**src/rtl/rs232c_pkg.sv**
```systemverilog
// Shared types and constants for the RS-232C receive path.
package rs232c_pkg;

  // 100 MHz system clock / 115200 baud.
  localparam logic [15:0] DEFAULT_WAIT_COUNT = 16'd868;

  typedef enum logic [2:0] {
    IDLE,
    START,
    DATA,
    PARITY,
    STOP
  } rx_state_e;

endpackage

```
**src/rtl/rx_byte_fifo.sv**
```systemverilog
// First-word-fall-through byte FIFO; a push into a full FIFO is dropped unless a pop frees a slot.
module rx_byte_fifo #(
  parameter int DEPTH_LOG2 = 4
) (
  input  logic       clk,
  input  logic       reset,
  input  logic       push,
  input  logic [7:0] push_data,
  input  logic       pop,
  output logic [7:0] head,
  output logic       empty,
  output logic       full,
  output logic       overflow_pulse
);

  localparam int DEPTH = 1 << DEPTH_LOG2;
  localparam logic [DEPTH_LOG2:0] FULL_COUNT = {1'b1, {DEPTH_LOG2{1'b0}}};

  logic [7:0]            mem [DEPTH];
  logic [DEPTH_LOG2-1:0] wr_ptr_q, rd_ptr_q;
  logic [DEPTH_LOG2:0]   count_q;
  logic                  do_push, do_pop;

  assign empty          = (count_q == '0);
  assign full           = (count_q == FULL_COUNT);
  assign do_pop         = pop && !empty;
  assign do_push        = push && (!full || do_pop);
  assign overflow_pulse = push && full && !do_pop;
  assign head           = empty ? 8'h00 : mem[rd_ptr_q];

  // NOTE: the storage array has no reset; clearing the pointers and count is
  // enough to discard its contents, and keeps the array mappable to plain RAM.
  always_ff @(posedge clk) begin
    if (do_push) mem[wr_ptr_q] <= push_data;
  end

  always_ff @(posedge clk or negedge reset) begin
    if (!reset) begin
      wr_ptr_q <= '0;
      rd_ptr_q <= '0;
      count_q  <= '0;
    end else begin
      if (do_push) wr_ptr_q <= wr_ptr_q + 1'b1;
      if (do_pop)  rd_ptr_q <= rd_ptr_q + 1'b1;
      count_q <= count_q + {{DEPTH_LOG2{1'b0}}, do_push} - {{DEPTH_LOG2{1'b0}}, do_pop};
    end
  end

endmodule

```
**src/rtl/rs232c_rx_fifo.sv**
```systemverilog
// 8N1 serial receiver feeding a FWFT byte FIFO that drives the core's rx port.
// Define RS232C_RX_PARITY_EN to add an even-parity bit and the parity_error output.
module rs232c_rx_fifo
  import rs232c_pkg::*;
#(
  parameter logic [15:0] WAIT_COUNT = DEFAULT_WAIT_COUNT,
  parameter int          DEPTH_LOG2 = 4
) (
  input  logic       clk,
  input  logic       reset,
  input  logic       rx,
  output logic [7:0] received_data,
  output logic       waiting,
  input  logic       pop,
  output logic       overrun,
  output logic       framing_error
`ifdef RS232C_RX_PARITY_EN
  ,
  output logic       parity_error
`endif
);

  localparam logic [15:0] HALF_LAST = WAIT_COUNT / 16'd2 - 16'd1;
  localparam logic [15:0] BIT_LAST  = WAIT_COUNT - 16'd1;

  rx_state_e   state_q, state_d;
  logic [15:0] cnt_q, cnt_d;
  logic [2:0]  bit_idx_q, bit_idx_d;
  logic [7:0]  shift_q, shift_d;
  logic        push_q, push_d;
  logic        sync1_q, sync2_q, prev_q;
  logic        overrun_q, framing_q, framing_set;
  logic        overflow_pulse, fifo_empty, unused_fifo_full;
  logic        rx_s;
`ifdef RS232C_RX_PARITY_EN
  logic        parity_bit_q, parity_bit_d;
  logic        parity_q, parity_set;
`endif

  assign rx_s = sync2_q;

  // NOTE: every signal written here gets a default first, so no path through
  // the case statement can leave one unassigned and infer a latch.
  always_comb begin
    state_d     = state_q;
    cnt_d       = cnt_q + 16'd1;
    bit_idx_d   = bit_idx_q;
    shift_d     = shift_q;
    push_d      = 1'b0;
    framing_set = 1'b0;
`ifdef RS232C_RX_PARITY_EN
    parity_bit_d = parity_bit_q;
    parity_set   = 1'b0;
`endif
    case (state_q)
      IDLE: begin
        cnt_d = '0;
        if (prev_q && !rx_s) state_d = START;
      end
      START: begin
        if (cnt_q == HALF_LAST) begin
          cnt_d     = '0;
          bit_idx_d = '0;
          state_d   = rx_s ? IDLE : DATA;
        end
      end
      DATA: begin
        if (cnt_q == BIT_LAST) begin
          cnt_d            = '0;
          shift_d[bit_idx_q] = rx_s;
          bit_idx_d        = bit_idx_q + 3'd1;
`ifdef RS232C_RX_PARITY_EN
          if (bit_idx_q == 3'd7) state_d = PARITY;
`else
          if (bit_idx_q == 3'd7) state_d = STOP;
`endif
        end
      end
`ifdef RS232C_RX_PARITY_EN
      PARITY: begin
        if (cnt_q == BIT_LAST) begin
          cnt_d        = '0;
          parity_bit_d = rx_s;
          state_d      = STOP;
        end
      end
`endif
      STOP: begin
        if (cnt_q == BIT_LAST) begin
          cnt_d       = '0;
          state_d     = IDLE;
          framing_set = !rx_s;
`ifdef RS232C_RX_PARITY_EN
          parity_set = (parity_bit_q != ^shift_q);
          push_d     = rx_s && !parity_set;
`else
          push_d     = rx_s;
`endif
        end
      end
      default: state_d = IDLE;
    endcase
  end

  // NOTE: state registers use non-blocking assignments so every flop samples
  // the pre-edge values regardless of statement order.
  always_ff @(posedge clk or negedge reset) begin
    if (!reset) begin
      state_q   <= IDLE;
      cnt_q     <= '0;
      bit_idx_q <= '0;
      shift_q   <= '0;
      push_q    <= 1'b0;
      sync1_q   <= 1'b1;
      sync2_q   <= 1'b1;
      prev_q    <= 1'b1;
      overrun_q <= 1'b0;
      framing_q <= 1'b0;
`ifdef RS232C_RX_PARITY_EN
      parity_bit_q <= 1'b0;
      parity_q     <= 1'b0;
`endif
    end else begin
      state_q   <= state_d;
      cnt_q     <= cnt_d;
      bit_idx_q <= bit_idx_d;
      shift_q   <= shift_d;
      push_q    <= push_d;
      sync1_q   <= rx;
      sync2_q   <= sync1_q;
      prev_q    <= sync2_q;
      overrun_q <= overrun_q | overflow_pulse;
      framing_q <= framing_q | framing_set;
`ifdef RS232C_RX_PARITY_EN
      parity_bit_q <= parity_bit_d;
      parity_q     <= parity_q | parity_set;
`endif
    end
  end

  // shift_q holds the byte until the next frame's first data sample, well after push_q.
  rx_byte_fifo #(
    .DEPTH_LOG2(DEPTH_LOG2)
  ) u_fifo (
    .clk           (clk),
    .reset         (reset),
    .push          (push_q),
    .push_data     (shift_q),
    .pop           (pop),
    .head          (received_data),
    .empty         (fifo_empty),
    .full          (unused_fifo_full),
    .overflow_pulse(overflow_pulse)
  );

  assign waiting       = fifo_empty;
  assign overrun       = overrun_q;
  assign framing_error = framing_q;
`ifdef RS232C_RX_PARITY_EN
  assign parity_error  = parity_q;
`endif

endmodule

```
**config.mk**
```make
export PLATFORM = asap7
export DESIGN_NAME = rs232c_rx_fifo
export DESIGN_NICKNAME = d
export VERILOG_FILES = /design/src/rtl/rs232c_pkg.sv /design/src/rtl/rx_byte_fifo.sv /design/src/rtl/rs232c_rx_fifo.sv
export SDC_FILE = /design/constraint.sdc
export NUM_CORES = 1
export LEC_CHECK = 0
export BUFFER_PORTS_ARGS = -buffer_cell BUFx4_ASAP7_75t_R
export CORE_MARGIN = 1.5
export CORE_UTILIZATION = 35
export CORNER = TC
export DETAILED_ROUTE_END_ITERATION = 6
export GPL_ROUTABILITY_DRIVEN = 0
export SLEW_MARGIN = 0
export SYNTH_ARGS = -nofsm -noshare
export SYNTH_HDL_FRONTEND = slang
export SYNTH_HIERARCHICAL = 1
export SYNTH_MINIMUM_KEEP_SIZE = 0
export SYNTH_SLANG_ARGS = --single-unit
```
**constraint.sdc**
```tcl
# times in ps, capacitances in fF
create_clock -name clk -period 270 [get_ports clk]
set_input_delay 54 -clock clk [delete_from_list [all_inputs] [get_ports clk]]
set_output_delay 54 -clock clk [all_outputs]
set_load 0.5 [all_outputs]
```
==> metrics, run 1 <==
Syn Area/Cell=0.134 um2; CP endpoint=received_data[1]; Root Driver=BUFx4; Worst-Skew Late Latency=88 ps; # IOs=15; diode count=0; HPWL after detailed placement=1810 um; failing checks=setup timing; Die Wd=22.2 um; die height=22.2 um; most frequent cells in the layout=128 x DFFHQNx1, 126 x AO21x1, 103 x NOR2x1, 87 x BUFx3, 81 x INVx1; area added between synthesis and finish=18.5%; setup TNS=-1450 ps; final setup fails=48; DR vias=8735; remaining antenna violation count=0; Worst EP required=216 ps; Worst Max-Slew Pin Slew=144 ps; clock sink count=177; Sequential Area=55.9 um2; CTS buffer count=17; H-tree Lvls=4; share of cells above drive strength 1=0.339; reg2reg end=cnt_q[15]; crit path max fanout=6; most common cell after layout, fill and taps aside=DFFHQNx1; crit path kind=reg2out; initial DRC count=164; Critical Path Sink Type=output port; final WL=2660 um; M4 WL=140 um; run status=finished, violations left; first-pass GRT wire length=4080 um; CTS clk-pin slew, worst paths=20 ps; Setup crit start=u_fifo/rd_ptr_q[0]; Total Power=2640 uW; # placed instances=1206; synthesized instance count=967; worst setup margin=-145 ps; Ys Warns=33; Worst slew margin=0.551; Final period util=1.54; Final Slew Violations=0; Arr. time, crit path=361 ps; grt ovf=0; DR WL M3=1300 um; Final Non-Filler Cells=1267; hold_ws=8.55 ps; NumNets Final=1118; FP Rows=70; initial core utilization=0.357; Design Area, Final=153 um2; FF-to-FF path depth=6; CP startpoint kind=flip-flop; M2 Routed Length=1190 um; TritonCTS clock tree=done; unrepaired setup endpoints after global routing=yes; Final Hold Fails=0; Tot GR Track Use=0.0655; post-route minimum period=415 ps; vias per cell=6.89; Worst R2R Setup Slack=-17 ps; maximum VDD drop=6.33 mV; DR DRC count=0; Max Freq=2410 MHz; layout filler cell count=1763; count of port buffers added during placement=14; worst r2r src=cnt_q[0]; largest net degree at the start of global routing=50; vias in the first global route=7747; drt pass-1 iters=4; Post-Syn Area=129 um2; Hold WC Path Type=in2reg; pwr/cell area=17200 nW/um2; Max Buffers Root-to-Sink=2; Die ar.=494 um2; wire per inst=2.10 um; Clock Skews=6.97 ps; multi-input logic area=62.5 um2; placeable core area=362 um2; P_leak=0.149 uW; placed instance area=141 um2; Max-Cap Viols=0
## what timing repair did
| action | in CTS | in global routing |
|---|---|---|
| hold endpoints to repair | 47 | 7 |
| resized for setup | 50 | 25 |
| hold buffers | 3 | 1 |
| pin swaps | 31 | 17 |
| cloned | 8 | 2 |
| setup buffers | 10 | 5 |
| endpoints found under the setup margin | 83 | 131 |
## worst min-delay path by stage
stage,startpoint,end,depth (start not counted)
global route,rx,sync1_q,3
finish,rx,sync1_q,3
global placement,sync1_q,rx_s,1
detailed placement,sync1_q,rx_s,1
floorplan,reset,prev_q,0
CTS,reset,cnt_q[0],2
## metrics by stage
| stage | util | setup WS (ps) |
|---|---|---|
| CTS | 0.418 | -144 |
| detailed placement | 0.389 | -56.4 |
| finish | 0.423 | -145 |
| global placement | 0.389 | -56.0 |
| global route | 0.423 | -156 |
| floorplan | - | -31.1 |
## critical path, cell delays in order, from the launching register on
cell,delay (ps)
DFFASRHQNx1,66
BUFx6f,28
BUFx12f,20
BUFx6f,17
OA211x2,30
OR3x1,33
OA21x2,22
AO32x1,34
BUFx4f,20
## flip-flops by register name, summed over array words and instances (netlist names), 3 cells and up
register and count:
u_fifo/mem 128, cnt_q 16, shift_q 8, u_fifo/count_q 5, u_fifo/rd_ptr_q 4, u_fifo/wr_ptr_q 4, bit_idx_q 3, state_q 3
## cell type report
class | count | area share
multi-input combinational | 624 | 0.408
clock inverter | 13 | 0.0178
tap | 140 | 0.0266
tie | 49 | 0.0140
inverter | 85 | 0.0247
sequential | 177 | 0.365
timing repair buffer | 160 | 0.120
clock buffer | 19 | 0.0241
## where the power goes
| group | switching, uW | internal (uW) | leakage [uW] |
|---|---|---|---|
| combinational | 522 | 658 | 0.107 |
| sequential | 30.5 | 756 | 0.0349 |
| clock | 352 | 319 | 0.00763 |
| total | 904 | 1730 | 0.149 |
## per-layer routing
layer  global-route usage  up-vias  share of wire
M7                      0        -              0
M4                 0.0143       31          0.053
M2                  0.163     4924           0.45
M3                  0.130      293           0.49
M1                      -     3487              -
M5                 0.0110        0         0.0098
M6                      0        0              0
Power figures use the tool's default switching activity.
==> run 2, diff against run 1 <==
--- a/config.mk
+++ b/config.mk
@@ -9,11 +9,11 @@
 export CORE_MARGIN = 1.5
 export CORE_UTILIZATION = 35
 export CORNER = TC
+export CTS_BUF_LIST = BUFx4_ASAP7_75t_R
+export CTS_CLUSTER_SIZE = 30
 export DETAILED_ROUTE_END_ITERATION = 6
 export GPL_ROUTABILITY_DRIVEN = 0
 export SLEW_MARGIN = 0
 export SYNTH_ARGS = -nofsm -noshare
 export SYNTH_HDL_FRONTEND = slang
-export SYNTH_HIERARCHICAL = 1
-export SYNTH_MINIMUM_KEEP_SIZE = 0
 export SYNTH_SLANG_ARGS = --single-unit
==> run 2 against run 1 <==
  * Utilization rose by 1.0 points
  * Clock-buffer cell count rose by 3
  * Critical endpoint is now received_data[2]
  * Critical path type unchanged
  * Die area fell by 1.2%
  * The run still ends with setup timing unresolved
  * Sequential power barely moved
  * Clock skew rose by 0.23 ps
  * Flip-flop and latch count did not move
  * Synthesized area fell by 1.4%
==> metrics, run 2 <==
Design Area, Final=156 um2; most frequent cells in the layout=128 x DFFHQNx1, 94 x NAND2x1, 93 x INVx1, 83 x AOI21x1, 81 x BUFx3; Worst slew margin=0.634; TritonCTS clock tree=done; maximum VDD drop=3.90 mV; worst setup margin=-142 ps; Root Driver=BUFx4; CTS clk-pin slew, worst paths=30 ps; Max Buffers Root-to-Sink=2; Most flops, register=u_fifo.mem; Syn Area/Cell=0.133 um2; Post-synth top cells=141 x NAND2x1, 128 x DFFHQNx1, 96 x INVx1; Final Slew Violations=0; die height=22.1 um; stages on the worst setup path=7; Worst-Skew Late Latency=80 ps; Tot GR Track Use=0.0716; Hold WC Path Type=in2async; fin util=0.433; largest net degree at the start of global routing=33; Ys Warns=1; # IOs=15; DR vias=9142; NumNets Final=1109; count of port buffers added during placement=14; drt pass-1 iters=4; initial DRC count=225; Post-Syn Area=127 um2; Final period util=1.53; Yosys top cell by area=DFFHQNx1; vias per cell=7.27; CP startpoint kind=flip-flop; CTS buffer count=17; Seq/Total Area, Yosys=0.438; largest registers=u_fifo.mem: 128 flops, cnt_q: 16 flops, shift_q: 8 flops; Crit path max-delay family=buffers and inverters; setup TNS=-4089 ps; Arr. time, crit path=358 ps; clock sink count=177; Clock Skews=7.20 ps; post-route minimum period=412 ps; max reg flops=128; # placed instances=1188; most common cell after layout, fill and taps aside=DFFHQNx1; run status=finished, violations left; Slowest-stage cell, CP=DFFASRHQNx1; most common cell in the netlist=NAND2x1; Worst Max-Slew Pin Slew=117 ps; CP peak stage delay=67 ps; Die Wd=22.1 um; Critical Path Sink Type=output port; failing checks=setup timing; FP Rows=70; Final Non-Filler Cells=1257; share of cells above drive strength 1=0.441; Die ar.=488 um2; grt ovf=0; diode count=0; first-pass GRT wire length=4360 um; FFs w/ async S/R, synth=0.277; Synth Register Bits=177; Netlist cell types=32; FF-to-FF path depth=12; remaining antenna violation count=0; unrepaired setup endpoints after global routing=yes; final WL=2900 um; worst-path cell chain=BUFx3, BUFx6f, NAND2x1, OA211x2, OR3x1, AO33x2, BUFx4; Buf/Inv on CP=3; synthesized instance count=961; crit path max fanout=16; H-tree Lvls=4; Max Freq=2420 MHz; initial core utilization=0.354; area share of the largest cell type after synthesis=0.293; vias in the first global route=7834; HPWL after detailed placement=1870 um; Max-Cap Viols=0; wire per inst=2.30 um; Final Hold Fails=0; final setup fails=171; top post-synthesis cells by area=DFFHQNx1 29%, DFFASRHQNx1 15%, NAND2x1 9.7%; placed instance area=141 um2; placeable core area=360 um2; pwr/cell area=14200 nW/um2; DR DRC count=0; area added between synthesis and finish=22.5%; Synth Flop Type=DFFHQNx1; Worst EP required=216 ps; crit path kind=reg2out; P_leak=0.169 uW
[run 2: timing repair]
| action | 4_1_cts | 5_1_grt |
|---|---|---|
| pin swaps | 31 | 16 |
| cloned | 8 | 2 |
| endpoints found under the hold margin | 36 | 0 |
| hold buffers | 5 | 0 |
| gates resized for setup | 60 | 88 |
| endpoints found under the setup margin | 162 | 170 |
| setup buffers | 13 | 12 |
[run 2: cell families after synthesis]
kind of cell,Yosys count,synth area share
simple gates,366,0.259
xor+xnor,16,0.0201
other cells,1,0.000343
buf+inv,168,0.0754
compound gates,232,0.205
flops,177,0.438
fa+ha+maj,1,0.00160
[run 2: worst paths after layout]
| kind | start | end | slack, ps |
|---|---|---|---|
| min in group clk | rx | sync1_q | 14 |
| max | u_fifo.rd_ptr_q[0] | received_data[2] | -142 |
| min reg2reg | sync1_q | rx_s | 42 |
| min | reset | cnt_q[0] | 13 |
| max in group asynchronous | reset | cnt_q[10] | 180 |
| max reg2reg | u_fifo.count_q[1] | u_fifo.count_q[4] | -66 |
[run 2: layout make-up]
type                       instances  area, um2
clock buffer                      22       2.25
clock inverter                    10      0.816
fill                            1752        204
inverter                          96       4.24
multi-input combinational        617       70.2
sequential                       177       55.9
tap                              140       4.08
tie                               49       2.14
timing repair buffer             146       16.5
[run 2: power by group]
part	switching (uW)	internal (uW)	total [uW]	leakage [uW]
logic	429	556	985	0.130
clock network	280	162	442	0.00355
registers	25.6	758	784	0.0352
total	735	1480	2210	0.169
[run 2: stage by stage]
step | hold WS [ps] | total power, uW | setup slack [ps]
final | 13.0 | 2210 | -142
after global routing | 5.82 | 2280 | -157
after CTS | 8.03 | 2200 | -145
after detailed placement | 47.5 | 1740 | -57.0
after global placement | 47.2 | 1740 | -55.2
after floorplan | 27.3 | 1490 | -72.5
[run 2: worst register-to-register path: stages (launching register included)]
cell         delay, ps
DFFASRHQNx1         66
AND5x2              45
BUFx3               22
NOR2x2              10
AND2x4              21
AOI21x1             13
OR2x2               24
FAx1                21
INVx1               17
AND4x1              32
INVx1               10
NAND2x1             14
XNOR2x2             24
[run 2: routing by layer]
layer / part of all wire / vias to the layer above / wire length, um / global-route usage
M1: - / 3467 / - / -
M2: 0.43 / 5188 / 1240 / 0.180
M3: 0.48 / 448 / 1380 / 0.139
M4: 0.081 / 37 / 234 / 0.0179
M5: 0.012 / 2 / 35 / 0.0117
M6: 0.00035 / 0 / 1 / 0
M7: 0 / - / 0 / 0
==> run 3, diff against run 2 <==
--- a/config.mk
+++ b/config.mk
@@ -7,12 +7,13 @@
 export LEC_CHECK = 0
 export BUFFER_PORTS_ARGS = -buffer_cell BUFx4_ASAP7_75t_R
 export CORE_MARGIN = 1.5
-export CORE_UTILIZATION = 35
+export CORE_UTILIZATION = 58
 export CORNER = TC
 export CTS_BUF_LIST = BUFx4_ASAP7_75t_R
 export CTS_CLUSTER_SIZE = 30
 export DETAILED_ROUTE_END_ITERATION = 6
 export GPL_ROUTABILITY_DRIVEN = 0
+export PLACE_DENSITY = 0.76
 export SLEW_MARGIN = 0
 export SYNTH_ARGS = -nofsm -noshare
 export SYNTH_HDL_FRONTEND = slang
==> run 3 against run 2 <==
  * The flow still finishes with violations (setup timing)
  * Utilization increased by 30 points
  * Sequential share of layout area decreased by 0.33 points
  * Fmax decreased by 1.7%
  * Wire length decreased by 6.4%
  * Via count decreased by 0.96%
  * Register-to-register slack got worse by 23 ps
  * Total power increased by 2.2%
  * Critical path type unchanged
  * Critical endpoint is now received_data[7]
  * Largest cell class unchanged
==> metrics, run 3 (synthesis results as in run 2) <==
run status=finished, violations left; failing checks=setup timing; CTS buffer count=17; pwr/cell area=14300 nW/um2; Die Wd=17.8 um; count of port buffers added during placement=14; DR DRC count=0; initial DRC count=197; Hold WC Path Type=in2async; Worst slew margin=0.681; largest net degree at the start of global routing=33; Max-Cap Viols=0; TritonCTS clock tree=done; Crit path max-delay family=compound AO/OA/AOI/OAI gates; initial core utilization=0.591; Clock Skews=7.72 ps; CP peak stage delay=67 ps; CP startpoint kind=flip-flop; remaining antenna violation count=0; max reg flops=128; switching power=789 uW; Max Freq=2380 MHz; Worst Max-Slew Pin Slew=102 ps; worst r2r src=u_fifo.count_q[3]; Final Slew Violations=0; crit path kind=reg2out; Buf/Inv on CP=2; DR WL M3=1380 um; final WL=2710 um; # IOs=15; worst setup margin=-149 ps; FF-to-FF path depth=13; Arr. time, crit path=365 ps; grt ovf=0; H-tree Lvls=4; post-route minimum period=419 ps; diode count=0; Worst-Skew Late Latency=81 ps; vias per cell=7.37; Slowest-stage cell, CP=DFFASRHQNx1; wire per inst=2.21 um; Die ar.=318 um2; vias in the first global route=8133; area added between synthesis and finish=23.6%; Setup crit start=u_fifo.rd_ptr_q[0]; reg2reg end=u_fifo.count_q[4]; final setup fails=168; Max Buffers Root-to-Sink=2; Tot GR Track Use=0.102; CTS clk-pin slew, worst paths=34 ps; largest registers=u_fifo.mem: 128 flops, cnt_q: 16 flops, shift_q: 8 flops; M2 Routed Length=1030 um; Worst EP required=216 ps; CP endpoint=received_data[7]; M4 WL=280 um; NumNets Final=1112; clock sink count=177; placeable core area=216 um2; most common cell after layout, fill and taps aside=DFFHQNx1; Final Hold Fails=0; FP Rows=54; combinational power share=0.432; drt pass-1 iters=4; most frequent cells in the layout=128 x DFFHQNx1, 98 x NAND2x1, 92 x INVx1, 85 x BUFx3, 83 x AOI21x1; Sw Share=0.349; Flop pwr share=0.347; worst-path cell chain=BUFx4, NAND2x1, OA211x2, OR3x1, AO33x2, BUFx4; fin util=0.730; crit path max fanout=32; Critical Path Sink Type=output port; internal power=1470 uW; share of cells above drive strength 1=0.440; Worst R2R Setup Slack=-88 ps; clock network power share=0.221; HPWL after detailed placement=1730 um; DR vias=9054; Final period util=1.55; Root Driver=BUFx4; Most flops, register=u_fifo.mem; first-pass GRT wire length=4220 um; stages on the worst setup path=6; die height=17.8 um; maximum VDD drop=6.85 mV; Total Power=2260 uW; unrepaired setup endpoints after global routing=yes; Most common cell on crit path=BUFx4; P_leak=0.171 uW
run 3: cell types whose count changed in the layout (fill, tap and decap cells not counted), sizes merged:
| cell | delta |
|---|---|
| INV | -4 |
| BUF | -2 |
| CKINVDC | +9 |
run 3: layer usage:
metal / up-vias / global-route usage / part of all wire
M6: 0 / 0 / 0
M3: 492 / 0.205 / 0.51
M1: 3473 / - / -
M7: - / 0 / 0
M5: 0 / 0.0161 / 0.0096
M4: 34 / 0.0219 / 0.10
M2: 5055 / 0.253 / 0.38
run 3: worst min-delay path by stage:
stage,cells after the start,from,endpoint
floorplan,0,reset,prev_q
global placement,1,sync1_q,rx_s
detailed placement,1,sync1_q,rx_s
CTS,3,reset,u_fifo.count_q[4]
global route,3,reset,u_fifo.count_q[4]
finish,3,reset,u_fifo.count_q[4]
run 3: worst reg2reg max path, stage delays in order, from the launching register on:
cell,delay (ps)
DFFASRHQNx1,67
AND5x2,47
BUFx3,21
BUFx6f,15
NOR2x2,10
AND2x4,23
AOI21x1,15
OR2x2,26
FAx1,22
INVx1,18
AND4x1,32
INVx1,10
NAND2x1,14
XNOR2x2,24
run 3: power by group through the flow:
stage | Clock [uW] | Sequential, uW | Combinational, uW
floorplan | 0 | 827 | 666
global placement | 0 | 817 | 890
detailed placement | 0 | 817 | 895
CTS | 498 | 784 | 936
global route | 523 | 785 | 1010
finish | 500 | 784 | 975
run 3: repair_timing:
action / 4_1_cts / 5_1_grt
setup endpoints to repair: 167 / 176
setup buffers: 18 / 14
hold endpoints to repair: 32 / 0
hold buffers: 5 / 0
pin swaps: 35 / 16
gates resized for setup: 107 / 49
cloned: 11 / 1
run 3: layout make-up:
| type | count | area (um2) |
|---|---|---|
| Sequential cell | 177 | 55.9 |
| Multi-Input combinational cell | 617 | 70.1 |
| Clock buffer | 17 | 1.74 |
| Clock inverter | 15 | 3.59 |
| Tie cell | 49 | 2.14 |
| Timing Repair Buffer | 149 | 16.7 |
| Fill cell | 1000 | 58.1 |
| Inverter | 96 | 4.26 |
| Tap cell | 108 | 3.15 |
run 3: metrics by stage:
stage | TNS (ps) | hold WS, ps | setup slack (ps) | std cells | cell area, um2
detailed placement | -2253 | 48.9 | -55.3 | 1151 | 140
global route | -6311 | 3.47 | -159 | 1228 | 158
floorplan | -438 | 27.3 | -72.5 | 1009 | 133
CTS | -4288 | 5.26 | -145 | 1217 | 154
global placement | -2051 | 49.7 | -54.0 | 1151 | 140
finish | -5336 | 7.09 | -149 | 1228 | 158
